==> src/rtl/spi_slave_rx_pkg.sv <==
`timescale 1ns/1ps
`default_nettype none
// ============================================================================
//  Module      : spi_slave_rx_pkg
//  Description : Shared definitions for the SPI slave receiver. Holds the
//                control FSM state encoding, the default word width and
//                synchronizer depth, the SPI mode encoding and a helper that
//                selects the sample edge for a mode.
//  Revision    : 1.0 - initial release
// ============================================================================
package spi_slave_rx_pkg;

    localparam int DATA_W_DEF      = 8;
    localparam int SYNC_STAGES_DEF = 2;

    // SPI mode encoding, {cpol, cpha}
    localparam logic [1:0] MODE0 = 2'b00;
    localparam logic [1:0] MODE1 = 2'b01;
    localparam logic [1:0] MODE2 = 2'b10;
    localparam logic [1:0] MODE3 = 2'b11;

    typedef enum logic [1:0] {
        ST_IDLE   = 2'b00,
        ST_ACTIVE = 2'b01,
        ST_ABORT  = 2'b10
    } state_e;

    // Data is sampled on the rising sclk edge when cpol and cpha agree,
    // otherwise on the falling edge.
    function automatic logic sample_on_rise(input logic [1:0] m);
        return ~(m[1] ^ m[0]);
    endfunction

endpackage : spi_slave_rx_pkg
`default_nettype wire

==> src/rtl/spi_sync.sv <==
`timescale 1ns/1ps
`default_nettype none
// ============================================================================
//  Module      : spi_sync
//  Description : N-flop synchronizer for one asynchronous input bit. The
//                reset value is a port so it can follow a run-time level
//                (for example the sclk idle level).
//  Ports       : clk     - system clock
//                rst     - synchronous active-high reset
//                rst_val - value loaded into every stage during reset
//                d       - asynchronous input
//                q       - synchronized output
//  Revision    : 1.0 - initial release
// ============================================================================
module spi_sync #(
    parameter int STAGES = 2
) (
    input  logic clk,
    input  logic rst,
    input  logic rst_val,
    input  logic d,
    output logic q
);

    logic [STAGES-1:0] sync_q;
    logic [STAGES-1:0] sync_d;

    generate
        if (STAGES == 1) begin : g_single
            always_comb sync_d = d;
        end else begin : g_chain
            always_comb sync_d = {sync_q[STAGES-2:0], d};
        end
    endgenerate

    always_ff @(posedge clk) begin
        if (rst) begin
            sync_q <= {STAGES{rst_val}};
        end else begin
            sync_q <= sync_d;
        end
    end

    assign q = sync_q[STAGES-1];

endmodule : spi_sync
`default_nettype wire

==> src/rtl/spi_slave_rx.sv <==
`timescale 1ns/1ps
`default_nettype none
// ============================================================================
//  Module      : spi_slave_rx
//  Description : SPI slave receiver/transmitter for all four SPI modes.
//                sclk, cs and mosi are oversampled by clk through
//                synchronizers; edges are found by comparing the synchronized
//                sclk with its previous value. Words are received MSB first,
//                back to back within one cs-low frame, while tx_dat is
//                returned on miso.
//  Ports       : clk, rst   - system clock, synchronous active-high reset
//                cpol, cpha - SPI mode, static during a frame
//                sclk, cs, mosi - asynchronous SPI inputs (cs active low)
//                tx_dat     - word returned on miso
//                miso       - serial data to the master
//                rx_dat     - last complete received word
//                rx_valid   - one-clk pulse when rx_dat updates
//                busy       - synchronized cs is low
//                frame_err  - one-clk pulse when cs rises mid-word
//                mode       - {cpol, cpha}
//  Revision    : 1.0 - initial release
// ============================================================================
module spi_slave_rx
    import spi_slave_rx_pkg::*;
#(
    parameter int SYNC_STAGES = SYNC_STAGES_DEF,
    parameter int DATA_W      = DATA_W_DEF
) (
    input  logic              clk,
    input  logic              rst,
    input  logic              cpol,
    input  logic              cpha,
    input  logic              sclk,
    input  logic              cs,
    input  logic              mosi,
    input  logic [DATA_W-1:0] tx_dat,
    output logic              miso,
    output logic [DATA_W-1:0] rx_dat,
    output logic              rx_valid,
    output logic              busy,
    output logic              frame_err,
    output logic [1:0]        mode
);

    localparam int               CNT_W      = (DATA_W > 2) ? $clog2(DATA_W) : 1;
    localparam logic [CNT_W-1:0] CNT_LAST   = CNT_W'(DATA_W - 1);
    localparam int               FLUSH_W    = $clog2(SYNC_STAGES + 2);
    localparam logic [FLUSH_W-1:0] FLUSH_INIT = FLUSH_W'(SYNC_STAGES + 1);

    // ------------------------------------------------------------------
    // Input synchronizers, reset to the bus idle levels
    // ------------------------------------------------------------------
    logic sclk_s;
    logic cs_s;
    logic mosi_s;

    spi_sync #(.STAGES(SYNC_STAGES)) u_sync_sclk (
        .clk     (clk),
        .rst     (rst),
        .rst_val (cpol),
        .d       (sclk),
        .q       (sclk_s)
    );

    spi_sync #(.STAGES(SYNC_STAGES)) u_sync_cs (
        .clk     (clk),
        .rst     (rst),
        .rst_val (1'b1),
        .d       (cs),
        .q       (cs_s)
    );

    spi_sync #(.STAGES(SYNC_STAGES)) u_sync_mosi (
        .clk     (clk),
        .rst     (rst),
        .rst_val (1'b0),
        .d       (mosi),
        .q       (mosi_s)
    );

    // ------------------------------------------------------------------
    // State
    // ------------------------------------------------------------------
    state_e            state_q,     state_d;
    logic [CNT_W-1:0]  bit_cnt_q,   bit_cnt_d;
    logic [DATA_W-1:0] rx_sr_q,     rx_sr_d;
    logic [DATA_W-1:0] tx_sr_q,     tx_sr_d;
    logic [DATA_W-1:0] rx_dat_q,    rx_dat_d;
    logic              rx_valid_q,  rx_valid_d;
    logic              frame_err_q, frame_err_d;
    logic              miso_q,      miso_d;
    logic              word_done_q, word_done_d;
    logic              first_q,     first_d;
    logic              sclk_prev_q, sclk_prev_d;
    logic              cs_prev_q,   cs_prev_d;
    logic [FLUSH_W-1:0] flush_q,    flush_d;

    logic sclk_rise;
    logic sclk_fall;
    logic sample_edge;
    logic shift_edge;
    logic cs_fall;
    logic cs_rise;

    assign mode        = {cpol, cpha};
    assign sclk_rise   =  sclk_s & ~sclk_prev_q;
    assign sclk_fall   = ~sclk_s &  sclk_prev_q;
    assign sample_edge = sample_on_rise(mode) ? sclk_rise : sclk_fall;
    assign shift_edge  = sample_on_rise(mode) ? sclk_fall : sclk_rise;
    assign cs_fall     =  cs_prev_q & ~cs_s;
    assign cs_rise     = ~cs_prev_q &  cs_s;

    always_comb begin
        state_d     = state_q;
        bit_cnt_d   = bit_cnt_q;
        rx_sr_d     = rx_sr_q;
        tx_sr_d     = tx_sr_q;
        rx_dat_d    = rx_dat_q;
        rx_valid_d  = 1'b0;
        frame_err_d = 1'b0;
        miso_d      = miso_q;
        word_done_d = 1'b0;
        first_d     = first_q;
        sclk_prev_d = sclk_s;
        cs_prev_d   = cs_s;
        flush_d     = flush_q;

        // The synchronizers come out of reset at idle levels. Until their
        // contents have been replaced by real input samples, a cs falling
        // edge is an artefact of reset and must not start a frame.
        if (flush_q != '0) begin
            flush_d = flush_q - FLUSH_W'(1);
        end

        // The word was shifted in on the previous clk; publish it now.
        if (word_done_q) begin
            rx_dat_d   = rx_sr_q;
            rx_valid_d = 1'b1;
        end

        case (state_q)
            ST_IDLE: begin
                miso_d = 1'b0;
                // Any sclk edge in this same clk is ignored.
                if (cs_fall && (flush_q == '0)) begin
                    state_d   = ST_ACTIVE;
                    bit_cnt_d = '0;
                    rx_sr_d   = '0;
                    tx_sr_d   = tx_dat;
                    miso_d    = tx_dat[DATA_W-1];
                    // In cpha=1 the first leading edge is a shift edge that
                    // must present the already-loaded MSB, not shift past it.
                    first_d   = cpha;
                end
            end

            ST_ACTIVE: begin
                if (cs_rise) begin
                    miso_d    = 1'b0;
                    bit_cnt_d = '0;
                    rx_sr_d   = '0;
                    first_d   = 1'b0;
                    if (bit_cnt_q == '0) begin
                        state_d = ST_IDLE;
                    end else begin
                        state_d     = ST_ABORT;
                        frame_err_d = 1'b1;
                    end
                end else if (sample_edge) begin
                    rx_sr_d = {rx_sr_q[DATA_W-2:0], mosi_s};
                    if (bit_cnt_q == CNT_LAST) begin
                        bit_cnt_d   = '0;
                        word_done_d = 1'b1;
                    end else begin
                        bit_cnt_d = bit_cnt_q + CNT_W'(1);
                    end
                end else if (shift_edge) begin
                    if (first_q) begin
                        first_d = 1'b0;
                        miso_d  = tx_sr_q[DATA_W-1];
                    end else if (bit_cnt_q == '0) begin
                        // Word boundary: fetch the next word to return.
                        tx_sr_d = tx_dat;
                        miso_d  = tx_dat[DATA_W-1];
                    end else begin
                        tx_sr_d = {tx_sr_q[DATA_W-2:0], 1'b0};
                        miso_d  = tx_sr_q[DATA_W-2];
                    end
                end
            end

            ST_ABORT: begin
                state_d   = ST_IDLE;
                miso_d    = 1'b0;
                bit_cnt_d = '0;
                rx_sr_d   = '0;
            end

            default: begin
                state_d = ST_IDLE;
                miso_d  = 1'b0;
            end
        endcase
    end

    always_ff @(posedge clk) begin
        if (rst) begin
            state_q     <= ST_IDLE;
            bit_cnt_q   <= '0;
            rx_sr_q     <= '0;
            tx_sr_q     <= '0;
            rx_dat_q    <= '0;
            rx_valid_q  <= 1'b0;
            frame_err_q <= 1'b0;
            miso_q      <= 1'b0;
            word_done_q <= 1'b0;
            first_q     <= 1'b0;
            sclk_prev_q <= cpol;
            cs_prev_q   <= 1'b1;
            flush_q     <= FLUSH_INIT;
        end else begin
            state_q     <= state_d;
            bit_cnt_q   <= bit_cnt_d;
            rx_sr_q     <= rx_sr_d;
            tx_sr_q     <= tx_sr_d;
            rx_dat_q    <= rx_dat_d;
            rx_valid_q  <= rx_valid_d;
            frame_err_q <= frame_err_d;
            miso_q      <= miso_d;
            word_done_q <= word_done_d;
            first_q     <= first_d;
            sclk_prev_q <= sclk_prev_d;
            cs_prev_q   <= cs_prev_d;
            flush_q     <= flush_d;
        end
    end

    assign miso      = miso_q;
    assign rx_dat    = rx_dat_q;
    assign rx_valid  = rx_valid_q;
    assign frame_err = frame_err_q;
    assign busy      = ~cs_s;

endmodule : spi_slave_rx
`default_nettype wire
==> config.mk <==
export PLATFORM = asap7
export DESIGN_NAME = spi_slave_rx
export DESIGN_NICKNAME = d
export VERILOG_FILES = /design/src/rtl/spi_slave_rx_pkg.sv /design/src/rtl/spi_sync.sv /design/src/rtl/spi_slave_rx.sv
export SDC_FILE = /design/constraint.sdc
export NUM_CORES = 1
export LEC_CHECK = 0
export ABC_CLOCK_PERIOD_IN_PS = 318
export BUFFER_PORTS_ARGS = -buffer_cell BUFx2_ASAP7_75t_R
export CORE_MARGIN = 2
export CORE_UTILIZATION = 31
export CORNER = TC
export CTS_BUF_LIST = BUFx16f_ASAP7_75t_R
export DETAILED_ROUTE_END_ITERATION = 10
export PLACE_DENSITY_LB_ADDON = 0.2
export SLEW_MARGIN = 20
export SYNTH_ARGS = -nofsm -noshare
export SYNTH_HDL_FRONTEND = slang
export SYNTH_SLANG_ARGS = --single-unit
export TNS_END_PERCENT = 10
==> constraint.sdc <==
# times in ps, capacitances in fF
create_clock -name clk -period 318 [get_ports clk]
set_clock_uncertainty 15 [all_clocks]
set_input_delay 63.6 -clock clk [delete_from_list [all_inputs] [get_ports clk]]
set_output_delay 63.6 -clock clk [all_outputs]
set_load 1 [all_outputs]
-- Word level (Yosys, flattened, before mapping)
Index checks and enable logic that the tools add are counted.
- reductions and logical operators: 14
- eq/ne operators: 12
- muxes and demuxes: 39
- add/sub/neg operators: 2
- shifts and indexed selects: 0
- div/mod/pow operators: 0
- $mul: 0
- bitwise gates (word level): 12
- order comparisons: 0
- operators by type and width (kind ; count):
    8-bit 2-to-1 mux ; 9
    8-bit one-hot mux with 3 select lines ; 1
    1-bit 2-to-1 mux ; 16
    8-bit one-hot mux with 2 select lines ; 1
    3-bit 2-to-1 mux ; 4
    2-bit != test, second input constant ; 6
    3-bit != test, second input constant ; 3
    3-bit one-hot mux with 3 select lines ; 1
    2-bit 2-to-1 mux ; 4
    1-bit inverter ; 7
    6-bit AND reduction ; 1
    1-bit bitwise AND ; 4
    2-bit logical NOT ; 2
    1-bit one-hot mux with 2 select lines ; 2
    2-bit one-hot mux with 2 select lines ; 1
    2-bit AND reduction ; 2
    4-bit AND reduction ; 1
    2-bit nonzero test ; 2
    4-bit OR reduction ; 1
    3-bit by 1-bit adder with 3-bit output, second input constant ; 1
    3-bit == test, second input constant ; 1
    3-bit logical NOT ; 1
    3-bit AND reduction ; 1
    3-bit nonzero test ; 1
    6 further kinds ; 6
- register bits after elaboration: 44
- word-level logic and storage cells: 95
- bits in latches: 0
- bits in writable memories: 0
- memories kept: 0
- input bits: 15
- ROM bits: 0

-- Longest topological paths before layout
Gate-level depths: netlist of run 1.
- word-level depth: 7
- mapped depth: 8
- mapped depth without buffers: 5

-- Cells and area by module
Synthesis of run 1 repeated with hierarchy kept, for this count alone.
- cells, all modules: 237
- area, all modules: 29.627 sq um
- by module, submodules not included (module ; area an instance (sq um) ; instances ; cells an instance):
    spi_slave_rx ; 26.434 ; 1 ; 213
    spi_sync ; 1.064 ; 3 ; 8

-- Worst setup path before layout of run 1
OpenSTA, ideal clock, no wires.
- kind: register to register
- start point: register state_q[0]
- end point: register tx_sr_q[7]
- buffers on the path: 2
- path slack: 29.1 ps
- arrival time: 252.8 ps
- required time: 281.9 ps
- setup time: 21.1 ps
- clock period less this slack: 288.9 ps
- stages on the path, launching flop included: 8
- path through: DFFHQNx1 INVx2 OA211x2 BUFx6f OA211x2 BUFx6f OR4x2 OAI21x1
- longest elaborated chain between the ends: 3
- ends and longest elaborated chain (element ; line ; RTL):
    start: declaration ; spi_slave_rx.sv:84 ; state_e state_q, state_d;
    start signal: assignment ; spi_slave_rx.sv:222 ; state_q <= state_d;
    2-bit by 1-bit == test with 1-bit output or 2-bit logical NOT (tied branches) ; spi_slave_rx.sv:141 ; case (state_q)
    2-bit != test (no line) or 2-bit nonzero test (tied branches) ; n/a ;
    6-bit AND reduction (no line) ; n/a ;
    end signal: assignment ; spi_slave_rx.sv:225 ; tx_sr_q <= tx_sr_d;
    end: declaration ; spi_slave_rx.sv:87 ; logic [DATA_W-1:0] tx_sr_q, tx_sr_d;
Several ways; a longest one is shown, not always the timed one.
A chain may end at the register's enable or synchronous reset.

-- Final worst setup path of run 1
- start point: register u_sync_cs.sync_q[1]
- end point: register bit_cnt_q[2]
- longest elaborated chain between the ends: 5
- ends and longest elaborated chain (element ; line ; RTL):
    start: declaration ; spi_sync.sv:25 ; logic [STAGES-1:0] sync_q;
    start signal: assignment ; spi_sync.sv:38 ; sync_q <= {STAGES{rst_val}};
    start signal: assignment ; spi_sync.sv:40 ; sync_q <= sync_d;
    1-bit inverter ; spi_slave_rx.sv:110 ; assign cs_fall = cs_prev_q & ~cs_s;
    1-bit bitwise AND ; spi_slave_rx.sv:110 ;
    1-bit logical AND ; spi_slave_rx.sv:145 ; if (cs_fall && (flush_q == '0)) begin
    2-bit != test (no line) ; n/a ;
    3-bit AND reduction (no line) ; n/a ;
    end signal: assignment ; spi_slave_rx.sv:223 ; bit_cnt_q <= bit_cnt_d;
    end: declaration ; spi_slave_rx.sv:85 ; logic [CNT_W-1:0] bit_cnt_q, bit_cnt_d;
Several ways; a longest one is shown, not always the timed one.

==> results list, run 1 <==
- Status: finished, final reports clean
- The number of max-slew violations in the final report came to 0.
- Post-DRT Antenna Nets: 0
- The first routing iteration left 68 violations.
* Final critical-path setup slack: 43.4 ps
- The clock tree synthesis step divided the H-tree into 2 levels.
- Area taken by multi-input logic gates: 12.7 um^2
* DRC violations left: 0
- Switching fraction of total power: 0.209
* Static Leak: 31.4 nW
- Die outline area: 184 um^2
* Cell count after placement: 305
* Root buffer cell: BUFx16f
- Cell-internal power: 0.290 mW
- Prior to clock tree synthesis, the placed netlist has a worst setup slack of 19.4 ps.
* Routed wirelength normalized by instance count: 1.49 um
* Clock sink total: 44
- With fillers left out, the area of the finished cells amounts to 33.4 um^2.
* Overall Global Routing Usage: 0.0332
- For the final routed database, the setup TNS stands at 0 ps.
- Number of rows created at floorplan: 34
- XOR/XNOR share of the synthesized area: 0.0113
- For this design the top-level I/O count stands at 29.
* Final Routed Wirelength: 467 um
- The die is 13.6 um wide.
- By area, the combinational part of the netlist is dominated by compound AO/OA/AOI/OAI gates.
- Adder and majority gate portion of the synthesized area: 0
* VDD IR max: 4.31 mV
* Hold bufs inserted after CTS: 0
* Via count of the first global-routing pass: 1704
* Peak Freq: 3640 MHz
* Effective utilization at floorplan: 0.325
- The number of hold violations in the final report was 0.
- Part of the power in combinational logic: 0.056
- TritonCTS built the clock tree.
- Largest fanout on the critical path: 9
* # Post-CTS Setup Buffers: 0
- Cells taking the most area after synthesis: DFFHQNx1, OA211x2, NAND2x1, INVx1, OAI21x1
- In the routed layout, each cell is associated on average with a via count of 5.70.
* Clock-pin slew reported for the worst setup and hold paths after clock tree synthesis: 12 ps
- In this run the power density over the cells is 11000 nW/um^2.
* Number of buffers created by CTS: 5
- Sequential fraction of design power: 0.468
- Post-synthesis simple-gate area fraction: 0.216
* Count of port buffers added during placement: 28
* CP Data Required Time: 325 ps
* Number of warnings printed during yosys synthesis: 1
- Vertical die dimension: 13.6 um
* Count of different cell masters after synthesis: 27
- Net count reported at finish: 259
- Before antenna repair, the detailed router went through 3 iterations.
- Storage cell area: 12.8 um^2
* Setup repair after global routing missed its margin: no
- In the detailed route, the total length drawn on M4 is 35 um.
- The finished layout holds 313 standard cells, fillers aside.
- Entering global routing, the biggest net connects 21 pins.
- For this block, wires on M2 add up to 215 um.
* M3 wire length: 196 um
- Remaining global-route overflow: 0
- Syn nets: 232
- Share of cells above drive strength 1: 0.327
- Counting every instance in the synthesized netlist gives 217.
* Switching power summed over all nets: 0.0767 mW
- The number of antenna diodes in the final layout is 0.
* Part of the Yosys area used for sequential elements: 0.452
* Area added between synthesis and finish: 17.8%
- Detail Placement HPWL: 355 um
- Global-route wire length before repair: 794 um
- Area fraction of the dominant cell type after synthesis: 0.452
- The share of total power dissipated in the clock network is 0.476.
* Area fraction in compound gates after synthesis: 0.220
- Path type of the worst min-delay path: in -> reg
* Utilization after layout: 0.383
- Least-Margin Pin Slew: 143 ps
- Total cell area at the placement stage: 31.6 um^2
- Placer Congestion: 0.517
- Floorplan core area: 87.2 um^2
- The layout has 427 filler cells.
- No sink is reached through more buffers than the 2 on the longest clock path.
- In this run the cell area of the synthesized design comes to 28.4 um^2.
* Post_cts resized: 0
- Clock Latency Late Sink: 41 ps
* Setup Crit Path Kind: reg -> reg
- Kind of capture point of the worst setup path: register
- STA classifies the critical path startpoint as a register.
- Mean area per synthesized cell: 0.131 um^2
* Synth area leader: DFFHQNx1
- Across the run, the number of max-cap violations was 0.
- Share of the cycle needed by the critical path after routing: 0.863
- Setup violations remaining at the end of the flow were counted as 0.
* Arr. time, crit path: 282 ps
- Total via count in the routed design: 1784
* Register bit count reported by yosys: 44
- For the finished layout, the period the worst path requires is 275 ps.
* Normalized max-slew margin: 0.553
-- cell usage after synthesis --
master	instances
XOR2x2	1
AND2x2	3
AOI21x1	1
INVx2	1
BUFx6f	3
OR2x2	5
AOI22x1	2
OR4x1	3
BUFx2	9
BUFx3	3
NAND2x1	18
OA211x2	17
OAI21x1	12
OR4x2	1
DFFHQNx1	44
AO21x1	10
OAI22x1	6
XNOR2x2	1
NOR2x1	14
AND3x1	7
OA21x2	5
NOR2x2	1
OR3x1	14
AO222x2	1
INVx1	33
AND4x1	1
AND4x2	1
-- stage by stage --
step	total power [mW]	hold slack, ps
floorplan	0.190	30.1
global placement	0.196	30.4
detailed placement	0.196	30.7
CTS	0.369	26.8
global route	0.377	27.2
finish	0.366	27.8
-- final timing paths --
check	cells past startpoint	slack (ps)	to	from
hold / removal	3	28	u_sync_sclk.sync_q[0]	sclk
setup / recovery	4	43	bit_cnt_q[2]	u_sync_cs.sync_q[1]
setup reg to reg	4	43	bit_cnt_q[2]	u_sync_cs.sync_q[1]
hold reg to reg	1	31	u_sync_mosi.sync_q[1]	u_sync_mosi.sync_q[0]
-- sequential cells by signal, indices dropped and copies added (netlist names), 2 cells and up --
name / cells
bit_cnt_q: 3
u_sync_sclk.sync_q: 2
tx_sr_q: 8
rx_sr_q: 8
u_sync_mosi.sync_q: 2
flush_q: 2
u_sync_cs.sync_q: 2
state_q: 2
rx_dat: 8
-- layer usage --
metal | vias up | global-route usage | part of all wire
M2 | 933 | 0.0774 | 0.46
M3 | 62 | 0.0566 | 0.42
M5 | 0 | 0.0127 | 0.043
M7 | - | 0 | 0
M4 | 19 | 0.0170 | 0.075
M1 | 770 | - | -
M6 | 0 | 0 | 0
-- logic make-up after synthesis --
family | Yosys count
AND/OR/NAND/NOR | 68
flip-flops | 44
XOR/XNOR | 2
AO/OA/AOI/OAI | 54
buffers and inverters | 49
-- placed cells by master (no fill, tap or decap), drive strengths merged --
cell type,instances
AND4,2
NAND2,18
XNOR2,1
AND3,7
INV,37
BUF,40
OAI21,12
OR3,14
OA211,17
OAI22,6
AOI21,1
OA21,5
AND2,3
XOR2,1
OR4,4
AO21,10
AO222,1
DFFHQN,44
OR2,5
NOR2,15
AOI22,2
-- power by group through the flow --
stage | sequential [mW] | combinational [mW] | clock, mW
finish | 0.171 | 0.0206 | 0.174
CTS | 0.171 | 0.0208 | 0.177
global placement | 0.175 | 0.0206 | 0
floorplan | 0.175 | 0.0152 | 0
detailed placement | 0.175 | 0.0208 | 0
global route | 0.171 | 0.0219 | 0.184
-- critical path: stages (launching register included) --
cell      delay (ps)
DFFHQNx1          66
OA211x2           49
AND3x1            50
OAI21x1           46
AOI22x1           29
-- final cells by class --
class | count | share of cell area
Sequential cell | 44 | 0.384
Multi-Input combinational cell | 124 | 0.379
Timing Repair Buffer | 35 | 0.0794
Tap cell | 68 | 0.0593
Clock buffer | 5 | 0.0480
Inverter | 34 | 0.0449
Clock inverter | 3 | 0.00524
Note: power is estimated with default switching activity, not from simulation.
==> inputs of run 2 (changes only) <==
--- a/config.mk
+++ b/config.mk
@@ -12,7 +12,9 @@
 export CORNER = TC
 export CTS_BUF_LIST = BUFx16f_ASAP7_75t_R
 export DETAILED_ROUTE_END_ITERATION = 10
+export MAX_ROUTING_LAYER = M5
 export PLACE_DENSITY_LB_ADDON = 0.2
+export RECOVER_POWER = 50
 export SLEW_MARGIN = 20
 export SYNTH_ARGS = -nofsm -noshare
 export SYNTH_HDL_FRONTEND = slang
==> results list, run 2 (synthesized netlist as in run 1, its figures left out) <==
- Status: finished, final reports clean (unchanged).
- Via count of the first global-routing pass: 1691 (was 1704)
- Start point of the worst min-delay path: sclk (unchanged)
- The number of setup buffers added after CTS was 0 (unchanged).
- Normalized max-slew margin: 0.550 (was 0.553)
* Least-Margin Pin Slew: 144 ps (was 143 ps)
* Most common cell after layout, fill and taps aside: DFFHQNx1 (unchanged)
- The combined area of the multi-input logic cells came to 12.7 um^2 (unchanged).
- Routed wirelength normalized by instance count: 1.51 um (was 1.49 um)
- Die outline area: 184 um^2 (unchanged)
- Endpoints failing setup: 0 (unchanged)
- Clock Latency Late Sink: 41 ps (about the same)
- TNS Setup: 0 ps (unchanged)
- The maximum ir drop on the vdd rail came to 4.14 mV (was 4.31 mV).
* Crit path from: u_sync_cs.sync_q[1] (unchanged)
- The register area is 12.8 um^2 (unchanged).
- Cell-internal power: 0.290 mW (about the same)
- The half-perimeter wire length of the detailed placement result came to 354 um (was 355 um).
- Clock network power share: 0.477 (was 0.476)
- The final antenna-violating net count was 0 (unchanged).
- The share of layout cells above drive strength 1 was 0.327 (unchanged).
* Number of rows created at floorplan: 34 (unchanged)
- The overflow left after global routing was 0 (unchanged).
- The number of maximum-capacitance violations came to 0 (unchanged).
- Endpoints failing hold: 0 (unchanged)
* Largest fanout on the critical path: 9 (unchanged)
* Ant diodes: 0 (unchanged)
* Vertical die dimension: 13.6 um (unchanged)
- Cell count after placement: 305 (unchanged)
- Leading cell types in the layout, fill and taps excluded: DFFHQNx1, INVx1, BUFx2 (unchanged).
* Setup Crit Path Kind: reg -> reg (unchanged)
* Count of port buffers added during placement: 28 (unchanged)
- Switching fraction of total power: 0.211 (was 0.209)
- The cell chosen for the clock root is BUFx16f (unchanged).
- Slew Viols, Final: 0 (unchanged)
- The clock transition at the registers of the reported paths was 12 ps (about the same).
- Clock sink total: 44 (unchanged)
- The global-route usage over all layers is 0.0433 (was 0.0332).
- Bufs on Longest Clock Path: 2 (unchanged)
* Finished Cell Area: 33.4 um^2 (about the same)
- The CTS tree is done (unchanged).
- Setup repair after global routing missed its margin: no (unchanged).
* Final Routed Wirelength: 473 um (was 467 um)
- The detailed-routed wire length on M4 came to 32 um (was 35 um).
- Number of buffers created by CTS: 5 (unchanged)
- Power per unit of standard cell area: 11000 nW/um^2 (about the same)
* Total cell area at the placement stage: 31.6 um^2 (unchanged)
* Arr. time, crit path: 285 ps (was 282 ps)
* Net count reported at finish: 259 (unchanged)
* DRT M2 WL: 215 um (unchanged)
* M3 wire length: 195 um (was 196 um)
- Switching power summed over all nets: 0.0772 mW (was 0.0767 mW)
* Initial drt markers: 51 (was 68)
- DR pass1 iterations: 2 (was 3)
- H-tree levels: 2 (unchanged)
* Peak Freq: 3620 MHz (was 3640 MHz)
* Crit path time final: 277 ps (was 275 ps)
- The total power after layout was 0.367 mW (was 0.366 mW).
* Global-route wire length before repair: 796 um (was 794 um)
* Hold bufs inserted after CTS: 0 (unchanged)
- The kind of end point of the critical path was a register (unchanged).
- The x dimension of the die is 13.6 um (unchanged).
- CP Data Required Time: 326 ps (was 325 ps)
- The global placer's final weighted congestion came to 0.552 (was 0.517).
- The final worst-path cycle share was 0.870 (was 0.863).
- Path type of the worst min-delay path: in -> reg (unchanged)
- Detailed-route vias per instance: 5.72 (was 5.70)
- Effective utilization at floorplan: 0.325 (unchanged)
* Area added between synthesis and finish: 17.7% (was 17.8%)
- Sequential fraction of design power: 0.467 (was 0.468)
- The post-cts repair resize count is 0 (unchanged).
* Total via count in the routed design: 1789 (was 1784)
- The static leakage came to 31.4 nW (about the same).
- Launch instance of the worst register-to-register path: u_sync_cs.sync_q[1] (unchanged)
- The number of filler cells placed in the layout came to 458 (was 427).
- The detailed-route DRC error count came to 0 (unchanged).
- The maximum number of pins on one net before global-route repair was 21 (unchanged).
* Part of the power in combinational logic: 0.056 (about the same)
- The post-layout instance count excluding filler cells is 313 (unchanged).
- Worst Setup Start Kind: register (unchanged)
- The number of top-level pins came to 29 (unchanged).
- Floorplan core area: 87.2 um^2 (unchanged)
run 2: cell types whose count changed in the layout (fill, tap and decap cells not counted):
cell | before | now
BUFx2 | 28 | 30
BUFx3 | 7 | 5
run 2: worst max-delay path, cell delays in order (launching register included):
cell,delay (ps)
DFFHQNx1,66
OA211x2,49
AND3x1,51
OAI21x1,46
AOI22x1,28
run 2: stage by stage:
step,setup WS (ps),hold WS (ps),utilization
5_1_grt,31.0,26.4,0.383
2_1_floorplan,29.1,30.1,-
3_5_place_dp,19.6,30.7,0.363
6_report,41.4,27.4,0.383
4_1_cts,41.8,27.5,0.383
3_3_place_gp,23.9,30.4,0.363
run 2: final timing paths:
path | to | slack, ps | cells after the start
max | bit_cnt_q[2] | 41 | 4
min | u_sync_sclk.sync_q[0] | 27 | 3
max reg2reg | bit_cnt_q[2] | 41 | 4
min reg2reg | u_sync_mosi.sync_q[1] | 31 | 1
run 2: layout make-up:
class | instances | area share
clock buffers | 5 | 0.0480
clock inverters | 3 | 0.00524
inverters | 34 | 0.0450
multi-input cells | 124 | 0.379
flip-flops and latches | 44 | 0.384
well taps | 68 | 0.0594
repair buffers | 35 | 0.0786
run 2: power groups by stage:
| stage | Clock [mW] | Combinational (mW) | Sequential [mW] |
|---|---|---|---|
| floorplan | 0 | 0.0152 | 0.175 |
| global placement | 0 | 0.0206 | 0.175 |
| detailed placement | 0 | 0.0207 | 0.175 |
| CTS | 0.178 | 0.0208 | 0.171 |
| global route | 0.183 | 0.0217 | 0.171 |
| finish | 0.175 | 0.0204 | 0.171 |
run 2: per-layer routing:
metal / track usage / share of wire / up-vias
M7: - / 0 / -
M2: 0.0781 / 0.45 / 937
M4: 0.0161 / 0.068 / 24
M6: - / 0 / 0
M3: 0.0547 / 0.41 / 58
M1: - / - / 770
M5: 0.0158 / 0.059 / 0
